==> src/rtl/bram_responder_pkg.sv <==
// Shared widths and response-queue sizing for bram_responder.
package bram_responder_pkg;
  localparam int DATA_W    = 16;
  localparam int ADDR_W    = 10;
  localparam int RSP_DEPTH = 3;

  function automatic int cnt_w(input int depth);
    return $clog2(depth + 1);
  endfunction
endpackage

==> src/rtl/bram_responder_fifo.sv <==
// sync_fifo: small in-order queue with occupancy count.
module sync_fifo
  import bram_responder_pkg::*;
#(
  parameter int WIDTH = DATA_W,
  parameter int DEPTH = RSP_DEPTH,
  localparam int CW = cnt_w(DEPTH),
  localparam int PW = (DEPTH > 1) ? $clog2(DEPTH) : 1
) (
  input  logic             clk_i,
  input  logic             rst_ni,
  input  logic             push_i,
  input  logic [WIDTH-1:0] data_i,
  input  logic             pop_i,
  output logic [WIDTH-1:0] data_o,
  output logic [CW-1:0]    count_o,
  output logic             empty_o
);
  logic [WIDTH-1:0] mem_q [DEPTH];
  logic [PW-1:0]    rd_q, rd_d;
  logic [PW-1:0]    wr_q, wr_d;
  logic [CW-1:0]    cnt_q, cnt_d;
  logic             do_push, do_pop;

  function automatic logic [PW-1:0] bump(input logic [PW-1:0] p);
    return (p == PW'(DEPTH - 1)) ? '0 : p + PW'(1);
  endfunction

  assign do_push = push_i & (cnt_q != CW'(DEPTH));
  assign do_pop  = pop_i & (cnt_q != '0);

  always_comb begin
    rd_d  = rd_q;
    wr_d  = wr_q;
    cnt_d = cnt_q;
    if (do_push) wr_d = bump(wr_q);
    if (do_pop)  rd_d = bump(rd_q);
    case ({do_push, do_pop})
      2'b10:   cnt_d = cnt_q + CW'(1);
      2'b01:   cnt_d = cnt_q - CW'(1);
      default: cnt_d = cnt_q;
    endcase
  end

  always_ff @(posedge clk_i or negedge rst_ni) begin
    if (!rst_ni) begin
      rd_q  <= '0;
      wr_q  <= '0;
      cnt_q <= '0;
      for (int i = 0; i < DEPTH; i++) mem_q[i] <= '0;
    end else begin
      rd_q  <= rd_d;
      wr_q  <= wr_d;
      cnt_q <= cnt_d;
      if (do_push) mem_q[wr_q] <= data_i;
    end
  end

  assign data_o  = mem_q[rd_q];
  assign count_o = cnt_q;
  assign empty_o = (cnt_q == '0);
endmodule

==> src/rtl/bram_responder.sv <==
// Valid/ready request front-end for one port of a registered-read BRAM.
module bram_responder
  import bram_responder_pkg::*;
#(
  parameter int P_DATA_WIDTH    = DATA_W,
  parameter int P_ADDRESS_WIDTH = ADDR_W
) (
  input  logic                       I_CLK,
  input  logic                       I_NRESET,
  input  logic                       I_REQ_VALID,
  output logic                       O_REQ_READY,
  input  logic                       I_REQ_WRITE,
  input  logic [P_ADDRESS_WIDTH-1:0] I_REQ_ADDRESS,
  input  logic [P_DATA_WIDTH-1:0]    I_REQ_DATA,
  output logic                       O_RSP_VALID,
  input  logic                       I_RSP_READY,
  output logic [P_DATA_WIDTH-1:0]    O_RSP_DATA,
  output logic                       O_RSP_WRITE,
  output logic [P_ADDRESS_WIDTH-1:0] O_BRAM_ADDRESS,
  output logic [P_DATA_WIDTH-1:0]    O_BRAM_DATA,
  output logic                       O_BRAM_WRITE_ENABLE,
  input  logic [P_DATA_WIDTH-1:0]    I_BRAM_DATA
);
  localparam int CW = cnt_w(RSP_DEPTH);
  localparam logic [CW:0] OCC_MAX = (CW+1)'(RSP_DEPTH);

  logic                       run_q;
  logic                       busy_q;
  logic                       wr_q, wr_d;
  logic [P_DATA_WIDTH-1:0]    data_q, data_d;
  logic [P_ADDRESS_WIDTH-1:0] addr_q, addr_d;
  logic                       accept;
  logic                       pop;
  logic                       empty;
  logic [CW-1:0]              count;
  logic [CW:0]                occ;
  logic [P_DATA_WIDTH:0]      push_data;
  logic [P_DATA_WIDTH:0]      head;

  // Ready counts queued plus in-flight results; registered state only.
  assign occ         = {1'b0, count} + (CW+1)'(busy_q);
  assign O_REQ_READY = run_q & (occ < OCC_MAX);
  assign accept      = I_REQ_VALID & O_REQ_READY;

  always_comb begin
    addr_d = addr_q;
    data_d = data_q;
    wr_d   = wr_q;
    if (accept) begin
      addr_d = I_REQ_ADDRESS;
      data_d = I_REQ_DATA;
      wr_d   = I_REQ_WRITE;
    end
  end

  assign O_BRAM_ADDRESS      = addr_d;
  assign O_BRAM_DATA         = data_d;
  assign O_BRAM_WRITE_ENABLE = accept & I_REQ_WRITE;

  always_ff @(posedge I_CLK or negedge I_NRESET) begin
    if (!I_NRESET) begin
      run_q  <= 1'b0;
      busy_q <= 1'b0;
      wr_q   <= 1'b0;
      data_q <= '0;
      addr_q <= '0;
    end else begin
      run_q  <= 1'b1;
      busy_q <= accept;
      wr_q   <= wr_d;
      data_q <= data_d;
      addr_q <= addr_d;
    end
  end

  // BRAM read data is valid the cycle after the address was presented.
  assign push_data = {wr_q, wr_q ? data_q : I_BRAM_DATA};
  assign pop       = ~empty & I_RSP_READY;

  sync_fifo #(
    .WIDTH(P_DATA_WIDTH + 1),
    .DEPTH(RSP_DEPTH)
  ) u_rsp_fifo (
    .clk_i  (I_CLK),
    .rst_ni (I_NRESET),
    .push_i (busy_q),
    .data_i (push_data),
    .pop_i  (pop),
    .data_o (head),
    .count_o(count),
    .empty_o(empty)
  );

  assign O_RSP_VALID = ~empty;
  assign O_RSP_WRITE = head[P_DATA_WIDTH];
  assign O_RSP_DATA  = head[P_DATA_WIDTH-1:0];
endmodule

==> config.mk <==
export PLATFORM = asap7
export DESIGN_NAME = bram_responder
export DESIGN_NICKNAME = d
export VERILOG_FILES = /design/src/rtl/bram_responder_pkg.sv /design/src/rtl/bram_responder_fifo.sv /design/src/rtl/bram_responder.sv
export SDC_FILE = /design/constraint.sdc
export NUM_CORES = 1
export LEC_CHECK = 0
export ABC_AREA = 1
export BUFFER_PORTS_ARGS = -buffer_cell BUFx2_ASAP7_75t_R
export CAP_MARGIN = 10
export CORE_UTILIZATION = 58
export CORNER = WC
export DETAILED_ROUTE_END_ITERATION = 7
export GPL_TIMING_DRIVEN = 0
export PLACE_DENSITY = 0.82
export REMOVE_ABC_BUFFERS = 1
export SLEW_MARGIN = 5
export SYNTH_ARGS = -nofsm -noshare
export SYNTH_HDL_FRONTEND = slang
export SYNTH_HIERARCHICAL = 1
export SYNTH_MINIMUM_KEEP_SIZE = 0
export SYNTH_SLANG_ARGS = --single-unit
==> constraint.sdc <==
# times in ps, capacitances in fF
create_clock -name I_CLK -period 430 [get_ports I_CLK]
set_clock_uncertainty 5 [all_clocks]
set_input_delay 43 -clock I_CLK [delete_from_list [all_inputs] [get_ports I_CLK]]
set_output_delay 43 -clock I_CLK [all_outputs]
set_load 1 [all_outputs]
# [Yosys cells after proc, flatten, opt, wreduce, memory -nomap -nowiden]
# Index checks and enable logic that the tools add are counted.
[op_classes] n_bitwise=9 n_mux=12 add_sub_neg=5 n_eq_ne=5 n_lt_le_gt_ge=4 reduce_logical=4
[ops] cell="$bwmux W51" n=1
[ops] cell="$mux W17" n=3
[ops] cell="$bmux W17 S2" n=1
[ops] cell="$demux W17 S2" n=1
[ops] cell="$mux W16" n=2
[ops] cell="$mux W10" n=1
[ops] cell="$add A2 B1 Y2 const B" n=3
[ops] cell="$and A1 B1 Y1" n=6
[ops] cell="$eq A2 B2 Y1 const B" n=3
[ops] cell="$ge A3 B3 Y1 const B" n=2
[ops] cell="$not A2 Y3" n=2
[ops] cell="$mux W2" n=2
[ops] cell="$pmux W2 S2" n=1
[ops] cell="$reduce_bool A2 Y1" n=2
[ops] cell="$add A2 B1 Y3" n=1
[ops] cell="$lt A3 B1 Y1 const B" n=1
[ops] cell="$lt A3 B2 Y1 const B" n=1
[ops] cell="$eq A2 B1 Y1 const B" n=1
[ops] cell="$logic_not A2 Y1" n=1
[ops] cell="$ne A2 B2 Y1 const B" n=1
[ops] cell="$sub A2 B1 Y2 const B" n=1
[ops] cell="$logic_and A1 B1 Y1" n=1
[ops] cell="$not A1 Y1" n=1
[totals] out_inout_bits=46 reg_bits=86 word_cells=50 in_bits=47

# [Depth between registers and ports, before layout]
# Gate-level depths: netlist of run 1.
[logic_depth] word_depth=6 depth_mapped=8 mapped_depth_nobuf=7

# [Hierarchy]
# Netlist of run 1, hierarchy kept.
[by_module_without_submodules] mod="sync_fifo" seq_area_each_um2=21.608 area_each_um2=48.027 instances=1 cells_per_inst=335
[by_module_without_submodules] mod="bram_responder" seq_area_each_um2=10.993 area_each_um2=30.224 instances=1 cells_per_inst=197

# [Worst setup path after synthesis of run 1]
# OpenSTA, ideal clock, no wires.
[synth_timing] kind="register -> output" startpoint="register u_rsp_fifo.cnt_q[0] (netlist: u_rsp_fifo/count_o[0])" endpoint="output port O_BRAM_DATA[10]" setup_slack_ps=42.5 path_buffers=2 required_time_ps=382.0 arrival_time_ps=339.5 stages_incl_launch_ff=9 cell_sequence="DFFASRHQNx1 > INVx1 > INVx1 > NAND2x1 > AOI21x1 > BUFx6f > BUFx12f > NAND3x2 > NAND2x2"
[synth_between] elab_chain_len=5
[synth_rtl] element="start: declaration" line_no="bram_responder_fifo.sv:22" source="logic [CW-1:0] cnt_q, cnt_d;"
[synth_rtl] element="start signal: assignment" line_no="bram_responder_fifo.sv:54" source="cnt_q <= cnt_d;"
[synth_rtl] element="$add A2 B1 Y3" line_no="bram_responder.sv:41" source="assign occ = {1'b0, count} + (CW+1)'(busy_q);"
[synth_rtl] element="$lt A3 B2 Y1" line_no="bram_responder.sv:42" source="assign O_REQ_READY = run_q & (occ < OCC_MAX);"
[synth_rtl] element="$and A1 B1 Y1" line_no="bram_responder.sv:42"
[synth_rtl] element="$and A1 B1 Y1" line_no="bram_responder.sv:43" source="assign accept = I_REQ_VALID & O_REQ_READY;"
[synth_rtl] element="$mux W16" line_no="bram_responder.sv:49" source="if (accept) begin"
[synth_rtl] element="end: declaration" line_no="bram_responder.sv:20" source="output logic [P_DATA_WIDTH-1:0] O_BRAM_DATA,"
# No other way between the ends.

# [Worst setup path after layout of run 1]
[layout_timing] startpoint="register u_rsp_fifo.cnt_q[0] (netlist: u_rsp_fifo/count_o[0])" endpoint="output port O_BRAM_ADDRESS[8]"
[layout_between] elab_chain_len=5
[layout_rtl] element="$add A2 B1 Y3" line_no="bram_responder.sv:41"
[layout_rtl] element="$lt A3 B2 Y1" line_no="bram_responder.sv:42"
[layout_rtl] element="$and A1 B1 Y1" line_no="bram_responder.sv:42"
[layout_rtl] element="$and A1 B1 Y1" line_no="bram_responder.sv:43"
[layout_rtl] element="$mux W10" line_no="bram_responder.sv:49"
[layout_rtl] element="end: declaration" line_no="bram_responder.sv:19" source="output logic [P_ADDRESS_WIDTH-1:0] O_BRAM_ADDRESS,"
# No other way between the ends.

==> results of run 1 <==
## per-layer routing
layer | part of all wire [%] | track usage [%] | up-vias
M1 | - | - | 2101
M2 | 30 | 26.1 | 3265
M3 | 53 | 28.1 | 514
M4 | 12 | 4.22 | 77
M5 | 4.7 | 3.68 | 0
M6 | 0 | 0 | 0
M7 | 0 | 0 | -
## placed cells by master, fill, tap and decap left out, types with 2 or more instances in the layout
cell,synthesis,routed
AND2x2,3,2
AO21x1,17,17
AOI22x1,17,17
BUFx10,0,5
BUFx12,0,2
BUFx12f,8,7
BUFx16f,0,3
BUFx2,12,118
BUFx3,7,43
BUFx4,0,10
BUFx4f,2,2
BUFx6f,6,18
DFFASRHQNx1,86,86
INVx1,109,104
INVx2,1,5
INVx3,1,4
INVx5,1,2
NAND2x1,30,30
NAND2x2,24,25
NAND3x1,17,7
NAND3x2,10,20
NOR2x1,16,16
OAI21x1,138,138
OR2x6,0,6
OR3x1,17,17
TIEHIx1,2,87
## area by class of cell
cell class / instances / area (µm²) / area share, %
Inverter: 113 / 5.18 / 5.03
Multi-Input combinational cell: 300 / 38.1 / 37.0
Timing Repair Buffer: 195 / 18.8 / 18.3
Sequential cell: 86 / 32.6 / 31.7
Clock buffer: 13 / 1.74 / 1.69
Tap cell: 84 / 2.45 / 2.38
Clock inverter: 3 / 0.248 / 0.241
Tie cell: 87 / 3.81 / 3.70
## cell families after synthesis
family / share of synthesized area [%]
AO/OA/AOI/OAI: 25.8
buffers and inverters: 12.7
AND/OR/NAND/NOR: 19.6
flip-flops: 41.7
other: 0.112
XOR/XNOR: 0.205
## state kept, by name, indices dropped and copies added, names as in the netlist
| signal | count |
|---|---|
| u_rsp_fifo/wr_q | 2 |
| wr_q | 1 |
| addr_q | 10 |
| run_q | 1 |
| u_rsp_fifo/mem_q | 51 |
| data_q | 16 |
| busy_q | 1 |
| u_rsp_fifo/rd_q | 2 |
| u_rsp_fifo/count_o | 2 |
## worst max-delay path, stage by stage (launching register included)
cell         delay (ps)
DFFASRHQNx1         108
INVx2                24
INVx2                14
NAND2x1              18
AOI21x1              26
BUFx6f               35
BUFx12f              25
BUFx12f              26
BUFx12f              27
BUFx6f               30
NAND3x2              23
NAND2x2              18
BUFx2                33
## power by group through the flow
stage / clock network, µW / logic, µW / registers, µW
2_1_floorplan: 0 / 414 / 345
4_1_cts: 128 / 643 / 335
5_1_grt: 132 / 700 / 340
3_5_place_dp: 0 / 555 / 347
6_report: 128 / 669 / 336
3_3_place_gp: 0 / 526 / 351
## what timing repair did
action                     CTS  global route
gates cloned                 7             1
resized for setup           68            25
pin swaps                   39            26
hold endpoints to repair    49             0
setup endpoints to repair  123           106
setup buffers               29            19
hold buffers                35             0
## per-stage QoR
| step | hold WS [ps] | setup WS (ps) |
|---|---|---|
| floorplan | 9.75 | -243 |
| global placement | 85.2 | -345 |
| detailed placement | 66.1 | -127 |
| CTS | 2.43 | -117 |
| global route | 3.36 | -146 |
| finish | 6.84 | -125 |
## final timing paths
| path | start | endpoint | cells after the start |
|---|---|---|---|
| worst max-delay path | u_rsp_fifo/count_o[0] | O_BRAM_ADDRESS[8] | 12 |
| worst min-delay path | I_REQ_DATA[8] | data_q[8] | 4 |
| worst max register to register | u_rsp_fifo/count_o[0] | addr_q[3] | 13 |
| worst min register to register | u_rsp_fifo/mem_q[46] | u_rsp_fifo/mem_q[46] | 3 |
| max in group asynchronous | I_NRESET | u_rsp_fifo/mem_q[11] | 4 |
| min in group asynchronous | I_NRESET | u_rsp_fifo/mem_q[37] | 4 |
==> impl_metrics.env, run 1 <==
export IMPL_drive_gt1_share_pct=34.8
export IMPL_placedCellCount=780
export IMPL_async_flop_share_pct=100
export IMPL_initial_core_util_pct=59.7
export IMPL_final_nets=839
export IMPL_worst_ir_drop_vdd_mv=4.72
export IMPL_viasPerCell=6.76
export IMPL_ys_seq_area_share_pct=41.7
export IMPL_die_w_um=13.6
export IMPL_cts_sinks=86
export IMPL_h_tree_depth=3
export IMPL_cts_clk_slew_worst_paths_ps=40
export IMPL_worstSetupPathType="flip-flop to primary output"
export IMPL_p_seq_share_pct=29.7
export IMPL_clock_fmax_mhz=1800
export IMPL_netlist_top_cells_area="DFFASRHQNx1, OAI21x1, INVx1"
export IMPL_cp_arrival_ps=507
export IMPL_grt_use_total_pct=12.7
export IMPL_postSynthCellCount=532
export IMPL_dieArea_um2=185
export IMPL_drc=0
export IMPL_synth_top_area_share_pct=41.7
export IMPL_status="finished with violations"
export IMPL_violations="negative setup slack"
export IMPL_cts_tree="done"
export IMPL_min_path_type="input port to flip-flop"
export IMPL_ys_top_cells_by_count="OAI21x1, INVx1, DFFASRHQNx1, NAND2x1, NAND2x2"
export IMPL_switching_power_uw=495
export IMPL_crit_required_ps=382
export IMPL_io_pins=93
export IMPL_power_total_uw=1130
export IMPL_final_cells=881
export IMPL_yosys_most_used_dff="DFFASRHQNx1"
export IMPL_setup_viol=48
export IMPL_cts_path_max_buffers=2
export IMPL_syn2layout_area_growth_pct=31.5
export IMPL_synth_top_cell_by_area="DFFASRHQNx1"
export IMPL_synth_distinct_cells=27
export IMPL_period_needed_ps=555
export IMPL_clk_latency_ps=95
export IMPL_avgSynthCellArea_um2=0.147
export IMPL_p_leak_uw=0.965
export IMPL_wl_m3_um=1050
export IMPL_final_max_slew_viol_count=0
export IMPL_powerDensity_nw_per_um2=11000
export IMPL_period_share_pct=129
export IMPL_wl_m2_um=594
export IMPL_yosys_warnings=33
export IMPL_gp_congestion=0.539
export IMPL_drtAntennaViolNets=0
export IMPL_maxSlewHeadroom_pct=34.1
export IMPL_grt_pass1_vias=5568
export IMPL_core_area_um2=131
export IMPL_rsz0062_at_grt="yes"
export IMPL_rows=42
export IMPL_cp_max_fo=4
export IMPL_grt_pass1_wl_um=2890
export IMPL_dr_pass1_iters=4
export IMPL_place_hpwl_um=1080
export IMPL_fin_setup_tns_ps=-3146
export IMPL_cts_made_buffers=9
export IMPL_port_buffers=92
export IMPL_fin_util_pct=78.5
export IMPL_pwr_share_clk_pct=11.3
export IMPL_dr_wl_m4_um=239
export IMPL_diodes=0
export IMPL_layout_setup_ws_ps=-125
export IMPL_intPower_uw=637
export IMPL_power_switching_share_pct=43.7
export IMPL_start_kind="flip-flop"
export IMPL_post_drt_wl_per_cell_um=2.24
export IMPL_crit_path_end_kind="primary output"
export IMPL_grt_remaining_overflow=0
export IMPL_dr_total_vias=5957
export IMPL_place_area_um2=90.5
export IMPL_synth_seq_cells=86
export IMPL_grt_max_degree=32
export IMPL_synth_area_um2=78.3
export IMPL_root_buffer="BUFx4"
export IMPL_tightest_slew_ps=211
export IMPL_nFillCells=508
export IMPL_wl_um=1970
export IMPL_rrSetupSlack_ps=-17
export IMPL_hold_viol=0
export IMPL_synth_most_common_cell="OAI21x1"
export IMPL_drtIter0Drc=159
export IMPL_drv_cap=0
export IMPL_fp_dieH_um=13.6
export IMPL_fin_area_um2=103
export IMPL_pwr_share_comb_pct=59.0
Power figures use the tool's default switching activity.
==> run 2, diff against run 1 <==
--- a/config.mk
+++ b/config.mk
@@ -11,12 +11,9 @@
 export CORE_UTILIZATION = 58
 export CORNER = WC
 export DETAILED_ROUTE_END_ITERATION = 7
-export GPL_TIMING_DRIVEN = 0
-export PLACE_DENSITY = 0.82
+export PLACE_DENSITY = 0.83
 export REMOVE_ABC_BUFFERS = 1
 export SLEW_MARGIN = 5
 export SYNTH_ARGS = -nofsm -noshare
 export SYNTH_HDL_FRONTEND = slang
-export SYNTH_HIERARCHICAL = 1
-export SYNTH_MINIMUM_KEEP_SIZE = 0
 export SYNTH_SLANG_ARGS = --single-unit
==> impl_metrics.env, run 2 <==
export IMPL_final_common_cell="OAI21x1"
export IMPL_synth_area_um2=75.5
export IMPL_async_flop_share_pct=100
export IMPL_place_hpwl_um=1050
export IMPL_clk_latency_ps=93
export IMPL_grt_busiest_layer="M2"
export IMPL_dr_total_vias=5572
export IMPL_power_switching_share_pct=41.9
export IMPL_grt_use_total_pct=10.9
export IMPL_drc=0
export IMPL_grt_pass1_wl_um=2520
export IMPL_io_pins=93
export IMPL_period_needed_ps=499
export IMPL_netlist_top_cells_area="DFFASRHQNx1, OAI21x1, AO21x1"
export IMPL_synth_top_cell_by_area="DFFASRHQNx1"
export IMPL_grt_remaining_overflow=0
export IMPL_min_from="I_REQ_ADDRESS[9]"
export IMPL_most_common_layout_cells="OAI21x1, BUFx2, TIEHIx1, DFFASRHQNx1, INVx1"
export IMPL_p_leak_uw=0.871
export IMPL_synth_top_area_share_pct=43.2
export IMPL_rrSetupSlack_ps=13
export IMPL_gr_usage_m3_pct=23.2
export IMPL_hold_viol=0
export IMPL_fp_dieH_um=13.4
export IMPL_setup_viol=38
export IMPL_layout_setup_ws_ps=-69.5
export IMPL_rsz0062_at_grt="yes"
export IMPL_cts_tree="done"
export IMPL_synth_distinct_cells=23
export IMPL_clock_fmax_mhz=2000
export IMPL_r2r_cells=8
export IMPL_syn2layout_area_growth_pct=26.9
export IMPL_tightest_slew_ps=225
export IMPL_ys_seq_area_share_pct=43.2
export IMPL_port_buffers=92
export IMPL_grt_max_degree=55
export IMPL_yosys_most_used_dff="DFFASRHQNx1"
export IMPL_post_drt_wl_per_cell_um=1.94
export IMPL_worst_ir_drop_vdd_mv=4.26
export IMPL_rows=41
export IMPL_gp_congestion=0.551
export IMPL_wl_m3_um=866
export IMPL_rr_endpoint="u_rsp_fifo.mem_q[38]"
export IMPL_regMostFlops="u_rsp_fifo.mem_q"
export IMPL_yosys_warnings=1
export IMPL_crit_path_end_kind="primary output"
export IMPL_postSynthCellCount=527
export IMPL_diodes=0
export IMPL_pre_cts_ws_ps=13.8
export IMPL_cp_max_fo=5
export IMPL_viasPerCell=6.53
export IMPL_cp_arrival_ps=451
export IMPL_global_route_usage_m4_pct=3.50
export IMPL_whs_path_depth=4
export IMPL_cts_sinks=86
export IMPL_cts_path_max_buffers=2
export IMPL_status="finished with violations"
export IMPL_worstSetupPathType="flip-flop to primary output"
export IMPL_nFillCells=565
export IMPL_switching_power_uw=432
export IMPL_cts_made_buffers=9
export IMPL_drtAntennaViolNets=0
export IMPL_synth_most_common_cell="OAI21x1"
export IMPL_timing_rr_start="u_rsp_fifo.count_o[1]"
export IMPL_synth_seq_cells=86
export IMPL_cts_clk_slew_worst_paths_ps=38
export IMPL_dr_wl_m4_um=216
export IMPL_start_kind="flip-flop"
export IMPL_pwr_share_clk_pct=10.8
export IMPL_violations="negative setup slack"
export IMPL_grtUsagem2_pct=23.4
export IMPL_p_seq_share_pct=32.3
export IMPL_drtIter0Drc=76
export IMPL_root_buffer="BUFx4"
export IMPL_dieArea_um2=180
export IMPL_wl_um=1650
export IMPL_crit_required_ps=382
export IMPL_top_regs="u_rsp_fifo.mem_q: 51 flops, data_q: 16 flops, addr_q: 10 flops"
export IMPL_wl_m2_um=519
export IMPL_core_area_um2=126
export IMPL_initial_core_util_pct=60.2
export IMPL_avgSynthCellArea_um2=0.143
export IMPL_drive_gt1_share_pct=31.0
export IMPL_drv_cap=0
export IMPL_intPower_uw=598
export IMPL_h_tree_depth=3
export IMPL_pwr_share_comb_pct=56.9
export IMPL_ys_top_cells_by_count="OAI21x1, DFFASRHQNx1, INVx1, AO21x1, NOR2x1"
export IMPL_dr_pass1_iters=3
export IMPL_final_max_slew_viol_count=0
export IMPL_final_nets=813
export IMPL_powerDensity_nw_per_um2=10800
export IMPL_min_path_type="input port to flip-flop"
export IMPL_hold_path_end="addr_q[9]"
export IMPL_period_share_pct=116
export IMPL_fin_setup_tns_ps=-1764
export IMPL_largest_reg_flops=51
export IMPL_die_w_um=13.4
export IMPL_grt_pass1_vias=5127
export IMPL_maxSlewHeadroom_pct=29.7
-- run 2: cell count changes in the layout (fill, tap and decap cells not counted), moves of 5 or more --
cell / delta
OR2x6: -6
NOR2x2: +5
NOR2x1: +18
OAI21x1: -6
AOI22x1: -17
AND3x1: +17
BUFx6f: -5
NAND2x1: -17
NAND3x1: +17
OR3x1: -14
AO21x1: +36
INVx1: -23
NAND3x2: -17
-- run 2: worst max-delay path by stage --
stage                           from                end  slack (ps)  cells past startpoint
2_1_floorplan  u_rsp_fifo.count_o[1]  O_BRAM_ADDRESS[1]        -103                      4
3_3_place_gp   u_rsp_fifo.count_o[1]    O_BRAM_DATA[11]          23                      7
3_5_place_dp   u_rsp_fifo.count_o[1]  O_BRAM_ADDRESS[4]          14                      7
4_1_cts        u_rsp_fifo.count_o[1]    O_BRAM_DATA[13]         -62                      8
5_1_grt        u_rsp_fifo.count_o[1]    O_BRAM_DATA[13]         -86                      8
6_report       u_rsp_fifo.count_o[1]    O_BRAM_DATA[13]         -69                      8
-- run 2: final cells by class --
class                      instances  area (µm²)  share of cell area [%]
inverter                          89        4.13                    4.30
sequential                        86        32.6                    34.0
multi-input combinational        312        35.2                    36.8
tie                               87        3.81                    3.97
clock inverter                     2       0.175                   0.183
timing repair buffer             181        16.0                    16.7
tap                               82        2.39                    2.49
clock buffer                      14        1.52                    1.58
-- run 2: cells by family (layout without fill, tap and decap cells) --
group	Yosys count	after routing	share of synthesized area [%]
compound gates	187	187	26.8
simple gates	124	124	18.7
other cells	1	87	0.0579
xor+xnor	1	1	0.212
buf+inv	128	286	11.0
flops	86	86	43.2
-- run 2: repair_timing --
| action | 4_1_cts | 5_1_grt |
|---|---|---|
| setup endpoints to repair | 45 | 85 |
| cloned | 3 | 5 |
| pin swaps | 9 | 17 |
| gates resized for setup | 50 | 39 |
| hold endpoints to repair | 59 | 0 |
| setup buffers | 18 | 17 |
| hold buffers | 21 | 0 |
-- run 2: metal layers --
| metal | vias up | part of all wire (%) |
|---|---|---|
| M6 | 0 | 0 |
| M5 | 0 | 3.0 |
| M3 | 444 | 52 |
| M7 | - | 0 |
| M1 | 2078 | - |
| M4 | 60 | 13 |
| M2 | 2990 | 31 |
-- run 2: critical path, cell delays in order, from the launching register on --
cell	delay (ps)
DFFASRHQNx1	113
BUFx3	44
NOR2x2	25
INVx2	19
NAND2x2	37
BUFx3	43
OAI21x1	21
NAND2x2	26
BUFx2	31
-- run 2: power by group through the flow --
stage	clock (µW)	sequential [µW]	combinational, µW
after CTS	112	330	539
after global routing	117	336	617
after floorplan	0	349	372
after detailed placement	0	336	510
after global placement	0	334	502
final	112	332	587
-- run 2: stage by stage --
step	cells	utilization [%]	cell area, µm²	total power (µW)	hold WS, ps
floorplan	574	-	75.0	721	9.75
global placement	773	69.0	86.7	836	79.8
detailed placement	773	69.0	86.7	846	79.6
CTS	831	73.9	92.8	981	4.60
global route	853	76.4	95.8	1070	3.83
finish	853	76.4	95.8	1030	8.71
